### config.mk
export PLATFORM = ihp-sg13g2
export DESIGN_NAME = branch_resolve
export DESIGN_NICKNAME = d
export VERILOG_FILES = /design/src/rtl/branch_resolve.sv
export SDC_FILE = /design/constraint.sdc
export NUM_CORES = 1
export LEC_CHECK = 0
export BUFFER_PORTS_ARGS = -buffer_cell sg13g2_buf_4
export CAP_MARGIN = 25
export CORE_ASPECT_RATIO = 1.1
export CORE_MARGIN = 20
export CORE_UTILIZATION = 40
export CTS_BUF_LIST = sg13g2_buf_2
export DETAILED_ROUTE_END_ITERATION = 6
export MAX_ROUTING_LAYER = Metal4
export PLACE_DENSITY = 0.61
export SKIP_CTS_REPAIR_TIMING = 1
export SKIP_LAST_GASP = 1
export SYNTH_ARGS = -nofsm -noshare
export SYNTH_HDL_FRONTEND = slang
export SYNTH_SLANG_ARGS = --single-unit
### constraint.sdc
create_clock -name clock -period 3.6 [get_ports clock]
set_clock_uncertainty 0.15 [all_clocks]
set_input_delay 0.72 -clock clock [delete_from_list [all_inputs] [get_ports clock]]
set_output_delay 0.72 -clock clock [all_outputs]
set_load 0.005 [all_outputs]
### src/rtl/branch_resolve.sv
// Branch resolution unit: computes targets at issue, carries them down a DEPTH-stage
// pipeline, resolves against ALU flags, trains a 2-bit BHT and flushes on redirect.
module branch_resolve #(
  parameter int XLEN        = 32,
  parameter int DEPTH       = 2,
  parameter int BHT_ENTRIES = 16,
  parameter int PC_OFFSET   = 8
) (
  input  logic            clock,
  input  logic            reset,
  input  logic            issue_valid,
  input  logic [2:0]      issue_type,
  input  logic [XLEN-1:0] issue_pc,
  input  logic [XLEN-1:0] issue_imm,
  input  logic [XLEN-1:0] issue_rs1,
  input  logic            stall,
  input  logic            flag_eq,
  input  logic            flag_lt,
  output logic            predict_taken,
  output logic            redirect,
  output logic [XLEN-1:0] redirect_pc,
  output logic [15:0]     mispredict_count
);

  localparam int IW = $clog2(BHT_ENTRIES);
  localparam int R  = DEPTH - 1;
  localparam logic [2:0] T_BEQ  = 3'b000;
  localparam logic [2:0] T_BNE  = 3'b001;
  localparam logic [2:0] T_JAL  = 3'b010;
  localparam logic [2:0] T_JALR = 3'b011;
  localparam logic [2:0] T_BLT  = 3'b100;
  localparam logic [2:0] T_BGE  = 3'b101;
  localparam logic [2:0] T_BLTU = 3'b110;
  localparam logic [2:0] T_BGEU = 3'b111;

  logic [XLEN-1:0] ia;
  logic [XLEN-1:0] issue_target;
  logic [XLEN-1:0] issue_fall;
  logic [IW-1:0]   issue_idx;
  logic            issue_cond;

  logic [1:0]      bht [BHT_ENTRIES];

  logic            p_valid  [DEPTH];
  logic [2:0]      p_type   [DEPTH];
  logic [XLEN-1:0] p_target [DEPTH];
  logic [XLEN-1:0] p_fall   [DEPTH];
  logic            p_pred   [DEPTH];
  logic [IW-1:0]   p_idx    [DEPTH];

  logic            r_cond;
  logic            r_taken;
  logic            r_mispredict;

  assign ia          = issue_pc - XLEN'(PC_OFFSET);
  assign issue_fall  = ia + XLEN'(4);
  assign issue_idx   = ia[IW+1:2];
  assign issue_cond  = (issue_type != T_JAL) && (issue_type != T_JALR);
  assign issue_target = (issue_type == T_JALR)
                      ? ((issue_rs1 + issue_imm) & {{(XLEN-1){1'b1}}, 1'b0})
                      : (ia + issue_imm);

  // Lookup reads the array before this edge's update, so same-index hits see the old count.
  assign predict_taken = !reset && issue_valid && issue_cond && bht[issue_idx][1];

  always_comb begin
    r_cond  = 1'b1;
    r_taken = 1'b0;
    case (p_type[R])
      T_BEQ:   r_taken = flag_eq;
      T_BNE:   r_taken = !flag_eq;
      T_BLT:   r_taken = flag_lt;
      T_BGE:   r_taken = !flag_lt;
      T_BLTU:  r_taken = flag_lt;
      T_BGEU:  r_taken = !flag_lt;
      default: begin
        r_cond  = 1'b0;
        r_taken = 1'b1;
      end
    endcase
  end

  assign r_mispredict = !stall && !reset && p_valid[R] && r_cond && (r_taken != p_pred[R]);

  always_comb begin
    redirect    = 1'b0;
    redirect_pc = '0;
    if (!stall && !reset && p_valid[R] && (!r_cond || (r_taken != p_pred[R]))) begin
      redirect    = 1'b1;
      redirect_pc = r_taken ? p_target[R] : p_fall[R];
    end
  end

  // A redirect squashes every stage, including whatever is issuing alongside it.
  always_ff @(posedge clock) begin
    if (reset) begin
      for (int i = 0; i < DEPTH; i++) begin
        p_valid[i]  <= 1'b0;
        p_type[i]   <= '0;
        p_target[i] <= '0;
        p_fall[i]   <= '0;
        p_pred[i]   <= 1'b0;
        p_idx[i]    <= '0;
      end
    end else if (!stall) begin
      p_valid[0]  <= issue_valid && !redirect;
      p_type[0]   <= issue_type;
      p_target[0] <= issue_target;
      p_fall[0]   <= issue_fall;
      p_pred[0]   <= predict_taken;
      p_idx[0]    <= issue_idx;
      for (int i = 1; i < DEPTH; i++) begin
        p_valid[i]  <= p_valid[i-1] && !redirect;
        p_type[i]   <= p_type[i-1];
        p_target[i] <= p_target[i-1];
        p_fall[i]   <= p_fall[i-1];
        p_pred[i]   <= p_pred[i-1];
        p_idx[i]    <= p_idx[i-1];
      end
    end
  end

  always_ff @(posedge clock) begin
    if (reset) begin
      for (int i = 0; i < BHT_ENTRIES; i++) bht[i] <= 2'b01;
    end else if (!stall && p_valid[R] && r_cond) begin
      if (r_taken && bht[p_idx[R]] != 2'b11)
        bht[p_idx[R]] <= bht[p_idx[R]] + 2'b01;
      else if (!r_taken && bht[p_idx[R]] != 2'b00)
        bht[p_idx[R]] <= bht[p_idx[R]] - 2'b01;
    end
  end

  always_ff @(posedge clock) begin
    if (reset)
      mispredict_count <= '0;
    else if (r_mispredict && mispredict_count != 16'hFFFF)
      mispredict_count <= mispredict_count + 16'd1;
  end

endmodule

### Word level (Yosys, flattened, before mapping)

Memory sizes are Yosys's and may differ from the RTL's.
Index checks and enable logic that the tools add are counted.

* $add $sub $neg: 7
* $mul: 0
* divide/modulo/power cells: 0
* magnitude comparators: 0
* equal/unequal tests: 11
* shift-type cells: 0
* muxes and demuxes: 36
* bitwise logic cells: 13
* reduce and logical (&&, ||, !) cells: 30

Operator list (number)
* 32-bit 2-to-1 mux: 7
* 32-bit adder: 2
* 32-bit by 3-bit adder with 32-bit output (second input constant): 1
* 32-bit by 4-bit subtractor with 32-bit output (second input constant): 1
* 1-bit 2-to-1 mux: 21
* 16-bit by 1-bit adder with 16-bit output (second input constant): 1
* 1-bit logical AND: 16
* 16-bit != test (second input constant): 1
* 1-bit OR: 13
* 3-bit equality test (second input constant): 4
* 4-bit 2-to-1 mux: 3
* 1-bit zero test: 7
* 3-bit 2-to-1 mux: 2
* 3-bit by 2-bit != test with 1-bit output (second input constant): 2
* 2-bit OR reduction: 3
* 6-bit OR reduction: 1
* 2-bit 2-to-1 mux: 2
* 1-bit case mux with 4 select lines: 1
* 3-bit by 1-bit equality test with 1-bit output (second input constant): 1
* 3-bit by 2-bit equality test with 1-bit output (second input constant): 1
* 3-bit zero test: 1
* 2-bit by 1-bit adder with 2-bit output (second input constant): 1
* 2-bit != test (second input constant): 1
* 2-bit nonzero test: 1
* 3 further kinds: 3

* register bits: 16
* latch bits: 0
* RAM bits: 178
* memory bits (read-only): 0
* input port bits: 105
* output and inout bits: 50
* word-level logic and storage cells: 105
* memories kept: 7

Memories
* p_fall: depth 2, width 32, read ports 2, clocked after memory_dff 0, write ports 2, RTL line 47 `logic [XLEN-1:0] p_fall [DEPTH];`
* p_target: depth 2, width 32, read ports 2, clocked after memory_dff 0, write ports 2, RTL line 46 `logic [XLEN-1:0] p_target [DEPTH];`
* bht: depth 16, width 2, read ports 2, clocked after memory_dff 0, write ports 16, RTL line 42 `logic [1:0] bht [BHT_ENTRIES];`
* p_idx: depth 2, width 4, read ports 2, clocked after memory_dff 0, write ports 2, RTL line 49 `logic [IW-1:0] p_idx [DEPTH];`
* p_type: depth 2, width 3, read ports 2, clocked after memory_dff 0, write ports 2, RTL line 45 `logic [2:0] p_type [DEPTH];`
* p_pred: depth 2, width 1, read ports 2, clocked after memory_dff 0, write ports 2, RTL line 48 `logic p_pred [DEPTH];`
* +1 memories

### Depth between registers and ports, before layout

Gate-level depths: netlist of run 1.

* depth in word-level cells: 13
* depth in mapped cells: 25
* gate-level depth less buffers: 18

### Worst setup path after synthesis of run 1

OpenSTA, ideal clock, no wires.

* path type: input-to-reg
* from: input issue_pc[7]
* to: memory p_target[0][27]
* library setup time: 117 ps
* arrival time: 3264 ps
* data required time: 3333 ps
* setup slack: 69 ps
* stages on the path: 24
* buffers on the path: 6
* cell sequence: buf_16 > nor4_2 > and2_1 > buf_2 > buf_8 > xnor2_1 > xnor2_1 > and3_2 > nand3b_1 > buf_2 > a21oi_2 > and3_1 > a221oi_1 > buf_2 > a21o_2 > buf_8 > a21oi_1 > or4_1 > nand4_1 > xnor2_1 > o21ai_1 > xnor2_1 > o21ai_1 > and2_1

RTL lines
* from (decl): RTL line 13 `input logic [XLEN-1:0] issue_pc,`
* to (decl): RTL line 46

==> impl_metrics.csv, run 1 <==
group,metric,value,unit
outcome,outcome,"finished, violations left",
outcome,violations,"max-fanout violations",
global_route,grt_pass1_wl,99.1,mm
synthesis,synth-seq-cells,194,
synthesis,ys_warn_count,1,
timing,drv_slew,0,
critical_path,cp.arrival,3510,ps
timing,setup_ws,269,ps
timing,final-setup-viol-count,0,
worst_hold_path,hp-class,"reg2reg",
final_layout,layout_commonest_cell,"nand2_1",
synthesis,synth-simple-area-share,27.4,%
final_layout,fin_nets,2723,
clock_network,cts.clk_slew.worst_paths,70,ps
drt,dr.pass1.iters,5,
die,die-area,91600,sq um
timing,drv_fanout,1,
die,boundaryPins,155,
synthesis,syn_area,27600,sq um
synthesis,synthXorXnorAreaFrac,8.10,%
die,rows,72,
die,die_y,315,um
global_route,grt_pass1_vias,15300,
drt,drc,0,
synthesis,synthCells,2117,
die,core_area,68100,sq um
final_layout,nFillCells,4245,
synthesis,synth_flop_cell,"dfrbpq_1",
critical_path,path_common_cell,"buf_1",
synthesis,synthMuxAreaShare,3.10,%
synthesis,yosys.area.top_type,"dfrbpq_1",
global_route,overflow,0,
global_route,grt_max_degree,17,
flow_run,drv_cap,0,
critical_path,crit_fanout,7,
die,start_util,40.5,%
critical_path,slowest_stage,"nor4_1",
critical_path,cp-end-kind,"flip-flop",
clock_network,clock-root-buffer,"buf_2",
critical_path,required,3780,ps
placement,portBuffers,154,
synthesis,syn_avg_cell_area,13.0,sq um
final_layout,seq_area,9500,sq um
timing,timing.fmax,300,MHz
die,taps,0,
final_layout,drive_above_1_share,9.70,%
drt,viasPerCell,5.75,
timing,period_needed,3330,ps
drt,antenna_left,0,
clock_network,cts_buffers,49,
placement,gp_congestion,0.651,
pwr,p_leak,2340,nW
pwr,p_total,0.00464,W
drt,metal4_length,1.40,mm
pwr,peakVddDrop,5.54,mV
die,dieWidth,290,um
timing,finalCritPeriodShare,92.5,%
final_layout,multi_input_area,15700,sq um
clock_network,cts_tree,"done",
critical_path,critical_path.startpoint_type,"primary input",
critical_path,crit_path_max_incr_delay,280,ps
clock_network,clk_path_buf_depth,3,
timing,whs,151,ps
timing,relSlewSlack,83.2,%
clock_network,clock-sinks,194,
placement,place_hpwl,52.6,mm
global_route,antenna_found_initial,0,
synthesis,synth_seq_area_share,34.4,%
pwr,power_density,144,nW/um^2
final_layout,design_area,32300,sq um
drt,wl_metal2,32.4,mm
clock_network,htreeDepth,5,
drt,wl_metal3,29.6,mm
final_layout,n_antenna_cell,0,
final_layout,final_cell_mix,"348 x nand2_1, 324 x buf_1, 257 x a21oi_1, 237 x nor2_1",
drt,wl_per_cell,24.2,um
timing,grt_setup_unrepaired,"false",
placement,dp_slack,-186,ps
drt,dr.first_iter.drc_count,786,
synthesis,synth_compound_area_share,18.3,%
synthesis,synth_top_area_share,34.4,%
synthesis,ys_types,41,
global_route,grt_usage,12.4,%
timing,tightest_slew,421,ps
final_layout,syn_to_final_growth,17.0,%
drt,vias,15100,
drt,totalWireLength,63.3,mm
critical_path,crit_chain,"buf_4 -> buf_1 -> buf_1 -> buf_1 -> inv_1 -> buf_1 -> o21ai_1 -> a221oi_1 -> nand4_1 -> buf_4 -> nand3_1 -> buf_4 -> a221oi_1 -> nor3_2 -> nor4_1 -> o21ai_1 -> a21oi_2 -> nand3_1 -> and4_1 -> xnor2_1 -> mux2_1 -> xnor2_1 -> nand2_1 -> a21oi_1",
placement,placed_area,31800,sq um
clock_network,clk-insertion-delay-late,470,ps
critical_path,worstSetupPathType,"in2reg",
timing,hold_viol_final,0,
synthesis,synth_comb_area_leader,"simple AND/OR/NAND/NOR gates",
synthesis,synthTopCellsByArea,"dfrbpq_1 34%, nand2_1 9.2%, a21oi_1 8.4%",
-- final cells by class --
type | instances | area share, %
Timing Repair Buffer | 505 | 15.2
Inverter | 56 | 0.944
Multi-Input combinational cell | 1618 | 48.7
Clock buffer | 49 | 1.38
Clock inverter | 2 | 0.0337
Tie cell | 194 | 4.36
Sequential cell | 194 | 29.4
-- flip-flops by register name, indices dropped and copies added, names as in the netlist --
name              flops
p_fall               64
p_target             64
bht                  32
mispredict_count     16
p_idx                 8
p_type                6
p_pred                2
p_valid               2
-- synthesized netlist by cell type, types with 15 or more instances --
| cell type | count |
|---|---|
| a21o_1 | 29 |
| inv_1 | 56 |
| nand2_1 | 348 |
| dfrbpq_1 | 194 |
| buf_2 | 26 |
| o21ai_1 | 163 |
| nor2b_1 | 38 |
| and2_1 | 37 |
| nor2_1 | 237 |
| xnor2_1 | 111 |
| nand3_1 | 59 |
| xor2_1 | 43 |
| or2_1 | 19 |
| nand2b_1 | 36 |
| nand4_1 | 15 |
| mux2_1 | 24 |
| a21oi_1 | 257 |
| a221oi_1 | 34 |
| buf_1 | 204 |
| nor4_1 | 18 |
| nor3_1 | 55 |
| a22oi_1 | 26 |
-- metrics by stage --
step                cells  utilization, %  TNS [ps]
finish               2618            47.4         0
detailed placement   2567            46.8     -1030
global route         2618            47.4         0
CTS                  2618            47.4         0
global placement     2567            46.8      -441
floorplan            2310               -         0
-- worst max-delay path: cells and delay by family --
family	cells	cell delay, ps
muxes	1	130
xor gates and xnor gates	2	200
buffers and inverters	8	890
AOI/OAI and AO/OA	6	740
and+or+nand+nor	7	840
-- per-layer routing --
layer / share of wire (%) / up-vias / track usage (%)
Metal1: - / 8025 / -
Metal2: 51 / 6781 / 21.4
Metal3: 47 / 252 / 15.0
Metal4: 2.2 / 0 / 0.180
Metal5: 0 / - / -
-- power by group --
| part | switching (W) | internal (W) | total (W) |
|---|---|---|---|
| clock | 0.000494 | 0.000272 | 0.000768 |
| sequential | 0.0000330 | 0.00297 | 0.00301 |
| combinational | 0.000505 | 0.000362 | 0.000867 |
-- cell families (layout without fill, tap and decap cells) --
kind of cell,after synthesis,in the layout
buf+inv,304,612
other cells,1,194
compound gates,516,516
simple gates,913,913
flops,194,194
mux,35,35
xor+xnor,154,154
-- final timing paths --
check / cells after the start / end / slack, ps / startpoint
worst max-delay path: 24 / p_target[0][26] / 270 / issue_pc[3]
worst min-delay path: 2 / p_target[0][22] / 150 / p_target[0][22]
worst max register to register: 13 / bht[2][1] / 1050 / p_idx[0][4]
worst min register to register: 2 / p_target[0][22] / 150 / p_target[0][22]
Power figures use the tool's default switching activity.
==> inputs of run 2 (changes only) <==
--- a/config.mk
+++ b/config.mk
@@ -5,6 +5,7 @@
 export SDC_FILE = /design/constraint.sdc
 export NUM_CORES = 1
 export LEC_CHECK = 0
+export ABC_AREA = 1
 export BUFFER_PORTS_ARGS = -buffer_cell sg13g2_buf_4
 export CAP_MARGIN = 25
 export CORE_ASPECT_RATIO = 1.1
@@ -13,7 +14,8 @@
 export CTS_BUF_LIST = sg13g2_buf_2
 export DETAILED_ROUTE_END_ITERATION = 6
 export MAX_ROUTING_LAYER = Metal4
-export PLACE_DENSITY = 0.61
+export PLACE_DENSITY = 0.62
+export RECOVER_POWER = 100
 export SKIP_CTS_REPAIR_TIMING = 1
 export SKIP_LAST_GASP = 1
 export SYNTH_ARGS = -nofsm -noshare
==> run 2 against run 1 <==
The flow finishes with violations (max-fanout violations, negative setup slack). Global-route usage is 0.32 points lower. Sequential cell count stayed put. Core utilization is 6.6 points higher.
==> impl_metrics.csv, run 2 <==
group,metric,value,unit
clock_network,clock-sinks,194,
final_layout,layout_commonest_cell,"buf_1",
final_layout,final_cell_mix,"437 x buf_1, 364 x nand2_1, 249 x inv_1, 196 x o21ai_1",
timing,final-setup-viol-count,4,
synthesis,yosys.area.top_type,"dfrbpq_1",
critical_path,worstRegToRegCells,25,
timing,drv_fanout,1,
synthesis,synth-seq-cells,194,
die,die_y,288,um
critical_path,cp-end-kind,"flip-flop",
synthesis,synth_flop_cell,"dfrbpq_1",
critical_path,path_buf_inv,38,
placement,portBuffers,154,
final_layout,fin_nets,2644,
critical_path,reg2reg_to,"mispredict_count[10]",
synthesis,yosys-top-cells-count,"380 x nand2_1, 250 x inv_1, 196 x o21ai_1",
critical_path,worstSetupPathType,"in2reg",
drt,drc,0,
drt,vias,13100,
pwr,peakVddDrop,5.02,mV
final_layout,n_antenna_cell,0,
drt,dr.pass1.iters,5,
final_layout,seq_area,9500,sq um
drt,viasPerCell,5.15,
final_layout,syn_to_final_growth,31.8,%
die,rows,64,
timing,finalCritPeriodShare,108,%
final_layout,design_area,29400,sq um
flow_run,drv_cap,0,
drt,dr.first_iter.drc_count,594,
drt,totalWireLength,53.4,mm
synthesis,syn_avg_cell_area,12.7,sq um
synthesis,synthTopCellsByArea,"dfrbpq_1 43%, nand2_1 12%, o21ai_1 8.0%",
timing,hold_viol_final,0,
critical_path,crit_fanout,3,
critical_path,cp_top_family,"buffers and inverters",
die,taps,0,
timing,grt_setup_unrepaired,"true",
final_layout,multi_input_area,10900,sq um
global_route,overflow,0,
synthesis,synth_top_area_share,42.6,%
clock_network,clk-insertion-delay-late,470,ps
synthesis,synthCells,1751,
timing,relSlewSlack,86.1,%
final_layout,drive_above_1_share,11.9,%
critical_path,critical_path.startpoint_type,"primary input",
global_route,antenna_found_initial,0,
placement,placed_area,28000,sq um
final_layout,fin_util,54.0,%
die,dieWidth,265,um
outcome,violations,"max-fanout violations, negative setup slack",
die,start_util,41.0,%
critical_path,required,3770,ps
worst_hold_path,worstHoldStart,"p_idx[0][2]",
critical_path,slowest_stage,"a21oi_2",
die,boundaryPins,155,
final_layout,reg_top3,"p_fall: 64 flops, p_target: 64 flops, bht: 32 flops",
critical_path,path_common_cell,"buf_1",
outcome,outcome,"finished, violations left",
final_layout,nFillCells,3335,
global_route,grt_pass1_vias,12600,
pwr,p_leak,1650,nW
global_route,grt_pass1_wl,79.0,mm
worst_hold_path,hold_path_depth,2,
worst_hold_path,min_to,"p_idx[0][6]",
timing,drv_slew,0,
die,die-area,76200,sq um
global_route,grt_usage,12.1,%
worst_hold_path,hp-class,"reg2reg",
global_route,grt_max_degree,17,
clock_network,clock-root-buffer,"buf_2",
timing,timing.fmax,257,MHz
synthesis,synth_seq_area_share,42.6,%
clock_network,htreeDepth,5,
die,core_area,54300,sq um
synthesis,syn_area,22300,sq um
pwr,power_density,153,nW/um^2
placement,gp_congestion,0.633,
drt,wl_per_cell,21.0,um
clock_network,cts_buffers,49,
critical_path,crit_path_max_incr_delay,120,ps
timing,period_needed,3890,ps
timing,setup_ws,-294,ps
synthesis,ys_types,34,
critical_path,cp.arrival,4070,ps
critical_path,r2r_setup_slack,960,ps
synthesis,yosysMostFrequentCell,"nand2_1",
clock_network,cts_tree,"done",
critical_path,reg2reg_from,"p_type[0][5]",
clock_network,cts.clk_slew.worst_paths,80,ps
timing,tightest_slew,348,ps
clock_network,clk_path_buf_depth,3,
synthesis,ys_warn_count,1,
placement,place_hpwl,41.9,mm
drt,antenna_left,0,
-- run 2: worst max path at each step --
stage / start / endpoint / depth (start not counted)
global route: issue_imm[1] / p_target[0][5] / 48
global placement: issue_rs1[0] / p_target[0][30] / 38
detailed placement: issue_imm[0] / p_target[0][28] / 35
CTS: issue_imm[0] / p_target[0][28] / 34
floorplan: issue_pc[3] / p_fall[0][31] / 53
finish: issue_imm[1] / p_target[0][5] / 48
-- run 2: cells by family after synthesis --
kind of cell	after synthesis	synth area share (%)
XOR/XNOR	52	3.39
buffers and inverters	329	8.79
other	1	0.0326
flip-flops	194	42.6
AO/OA/AOI/OAI	395	16.7
AND/OR/NAND/NOR	780	28.5
-- run 2: routing by layer --
metal   up-vias  wire [um]  global-route usage, %
Metal5        -          0                      -
Metal4        0       2360                  0.188
Metal3      297      22500                   13.9
Metal2     5671      28500                   21.7
Metal1     7105          -                      -
-- run 2: area by class of cell --
| type | count | area share, % |
|---|---|---|
| Clock buffer | 49 | 1.51 |
| Sequential cell | 194 | 32.4 |
| Inverter | 271 | 5.17 |
| Multi-Input combinational cell | 1227 | 37.2 |
| Clock inverter | 2 | 0.0371 |
| Timing Repair Buffer | 602 | 18.9 |
| Tie cell | 194 | 4.79 |
-- run 2: report_power, final --
part	internal (W)	switching [W]
combinational	0.000303	0.000409
clock	0.000273	0.000518
sequential	0.00297	0.0000213
total	0.00355	0.000948
-- run 2: stage by stage --
stage | total power, W | TNS, ps | hold WS (ps) | setup WS [ps] | instances
2_1_floorplan | 0.00343 | -1220 | 118 | -257 | 1944
3_3_place_gp | 0.00370 | -4910 | 125 | -497 | 2378
3_5_place_dp | 0.00371 | -5810 | 131 | -540 | 2378
4_1_cts | 0.00446 | -162 | 143 | -51.2 | 2429
5_1_grt | 0.00468 | -3320 | 141 | -468 | 2539
6_report | 0.00450 | -634 | 132 | -294 | 2539
-- run 2: worst reg2reg max path, delay by kind of cell, from the launching register on --
family | cells | stage delay, ps
AO/OA/AOI/OAI | 4 | 310
flip-flops | 1 | 240
buffers and inverters | 7 | 440
AND/OR/NAND/NOR | 12 | 1110
XOR/XNOR | 2 | 290
==> inputs of run 3 (changes only) <==
--- a/config.mk
+++ b/config.mk
@@ -10,11 +10,11 @@
 export CAP_MARGIN = 25
 export CORE_ASPECT_RATIO = 1.1
 export CORE_MARGIN = 20
-export CORE_UTILIZATION = 40
+export CORE_UTILIZATION = 31
 export CTS_BUF_LIST = sg13g2_buf_2
 export DETAILED_ROUTE_END_ITERATION = 6
 export MAX_ROUTING_LAYER = Metal4
-export PLACE_DENSITY = 0.62
+export PLACE_DENSITY = 0.51
 export RECOVER_POWER = 100
 export SKIP_CTS_REPAIR_TIMING = 1
 export SKIP_LAST_GASP = 1
==> run 3 against run 2 <==
First-iteration DRC count shrank 15%. Fmax grew 3.3%. Largest cell class unchanged. Highest routed layer unchanged. Worst setup slack better by 130 ps. Count of clock-buffer cells in the layout is the same. Core utilization down 13 points. Non-clock buffer count fell by 72. Clock power down 2%. Largest power group unchanged. Critical path depth down 4. Routed wire length increased by 0.84%. Sequential power about the same. Hold slack better by 14 ps. The flow still finishes with violations (max-fanout violations, negative setup slack). Register-to-register slack better by 40 ps.
==> impl_metrics.csv, run 3 (synthesis gave the netlist of run 2 again) <==
group,metric,value,unit
outcome,outcome,"finished, violations left",
outcome,violations,"max-fanout violations, negative setup slack",
global_route,grt_use_metal2,18.2,%
timing,tns,-401,ps
die,core_area,70500,sq um
final_layout,fin_nets,2572,
final_layout,layout_commonest_cell,"buf_1",
critical_path,path_common_cell,"buf_1",
final_layout,reg_top3,"p_fall: 64 flops, p_target: 64 flops, bht: 32 flops",
drt,viasPerCell,5.08,
placement,portBuffers,154,
drt,antenna_left,0,
timing,setup_ws,-168,ps
placement,place_hpwl,44.5,mm
global_route,grt_pass1_vias,13000,
global_route,grtUsagemetal4,0,%
global_route,grt_usage,10.2,%
global_route,grt_pass1_wl,82.4,mm
clock_network,cts_tree,"done",
clock_network,clk-insertion-delay-late,460,ps
die,start_util,31.6,%
die,taps,0,
clock_network,htreeDepth,5,
placement,dp.cells,2357,
die,dieWidth,296,um
global_route,gr-usage-metal3,11.8,%
die,die_y,321,um
placement,dp_slack,-646,ps
timing,timing.fmax,265,MHz
die,die-area,95000,sq um
clock_network,clock-root-buffer,"buf_2",
drt,vias,12500,
global_route,antenna_found_initial,0,
final_layout,nFillCells,4698,
clock_network,cts_buffers,49,
critical_path,cp.arrival,3940,ps
timing,drv_slew,0,
clock_network,clock-sinks,194,
worst_hold_path,hp-class,"reg2reg",
pwr,p_total,0.00447,W
global_route,top_usage_layer,"Metal2",
drt,dr.first_iter.drc_count,506,
final_layout,drive_above_1_share,12.7,%
final_layout,n_antenna_cell,0,
drt,totalWireLength,53.8,mm
die,rows,73,
die,boundaryPins,155,
placement,gp_congestion,0.649,
timing,grt_setup_unrepaired,"true",
final_layout,final_cell_mix,"368 x buf_1, 354 x nand2_1, 247 x inv_1, 196 x o21ai_1",
critical_path,worstSetupPathType,"in2reg",
pwr,power_density,154,nW/um^2
drt,drc,0,
drt,dr.pass1.iters,5,
critical_path,critical_path.startpoint_type,"primary input",
global_route,overflow,0,
critical_path,cp-end-kind,"flip-flop",
critical_path,required,3780,ps
critical_path,crit_fanout,2,
global_route,grt_max_degree,17,
final_layout,instances_no_fill,2467,
flow_run,drv_cap,0,
drt,wl_per_cell,21.8,um
timing,finalCritPeriodShare,105,%
timing,tightest_slew,491,ps
pwr,peakVddDrop,3.67,mV
final_layout,syn_to_final_growth,29.8,%
timing,relSlewSlack,80.4,%
timing,hold_viol_final,0,
timing,final-setup-viol-count,6,
timing,drv_fanout,1,
clock_network,cts.clk_slew.worst_paths,80,ps
critical_path,slowest_stage,"nand3_1",
pwr,p_leak,2670,nW
clock_network,clk_path_buf_depth,3,
critical_path,crit_path_max_incr_delay,150,ps
timing,period_needed,3770,ps
[run 3: cell types whose count changed in the layout (fill, tap and decap cells not counted), moves of 2 or more]
cell,change
a21oi_1,-2
a21oi_2,+2
nand2_1,-10
inv_2,+2
nor2_1,-2
buf_1,-69
buf_4,-2
nand2_2,+10
buf_2,-3
inv_1,-2
nor2_2,+2
[run 3: report_power, final]
part           internal [W]  switching (W)  total [W]
Sequential          0.00298      0.0000216    0.00300
Combinational      0.000292       0.000403   0.000695
Clock              0.000273       0.000500   0.000775
Total               0.00354       0.000925    0.00447
[run 3: critical path, delay by kind of cell]
family | cells | cell delay, ps
simple gates | 13 | 1160
buf+inv | 26 | 1710
compound gates | 5 | 330
[run 3: path summary, 6_finish.rpt]
check / from / end / slack (ps) / depth (start not counted)
max: issue_imm[0] / p_target[0][13] / -170 / 44
min: p_type[0][1] / p_type[0][4] / 150 / 2
max reg2reg: p_type[0][5] / mispredict_count[10] / 1000 / 25
min reg2reg: p_type[0][1] / p_type[0][4] / 150 / 2
[run 3: layer usage]
| layer | routed length, um | vias to the layer above |
|---|---|---|
| Metal1 | - | 6977 |
| Metal2 | 29400 | 5381 |
| Metal3 | 23300 | 164 |
| Metal4 | 1110 | 0 |
| Metal5 | 0 | - |
[run 3: per-stage QoR]
step | utilization, % | instance area [sq um] | hold WS, ps
final | 41.1 | 28900 | 146
after global routing | 41.1 | 28900 | 164
after CTS | 40.2 | 28300 | 150
after detailed placement | 39.5 | 27900 | 130
after global placement | 39.5 | 27900 | 128
after floorplan | - | 23700 | 118
[run 3: final cells by class]
cell class / instances / area [sq um] / area share (%)
Tie cell: 194 / 1410 / 4.87
Clock inverter: 2 / 10.9 / 0.0376
Multi-Input combinational cell: 1227 / 11000 / 37.9
Inverter: 271 / 1520 / 5.26
Sequential cell: 194 / 9500 / 32.8
Clock buffer: 49 / 445 / 1.54
Timing Repair Buffer: 530 / 5070 / 17.5
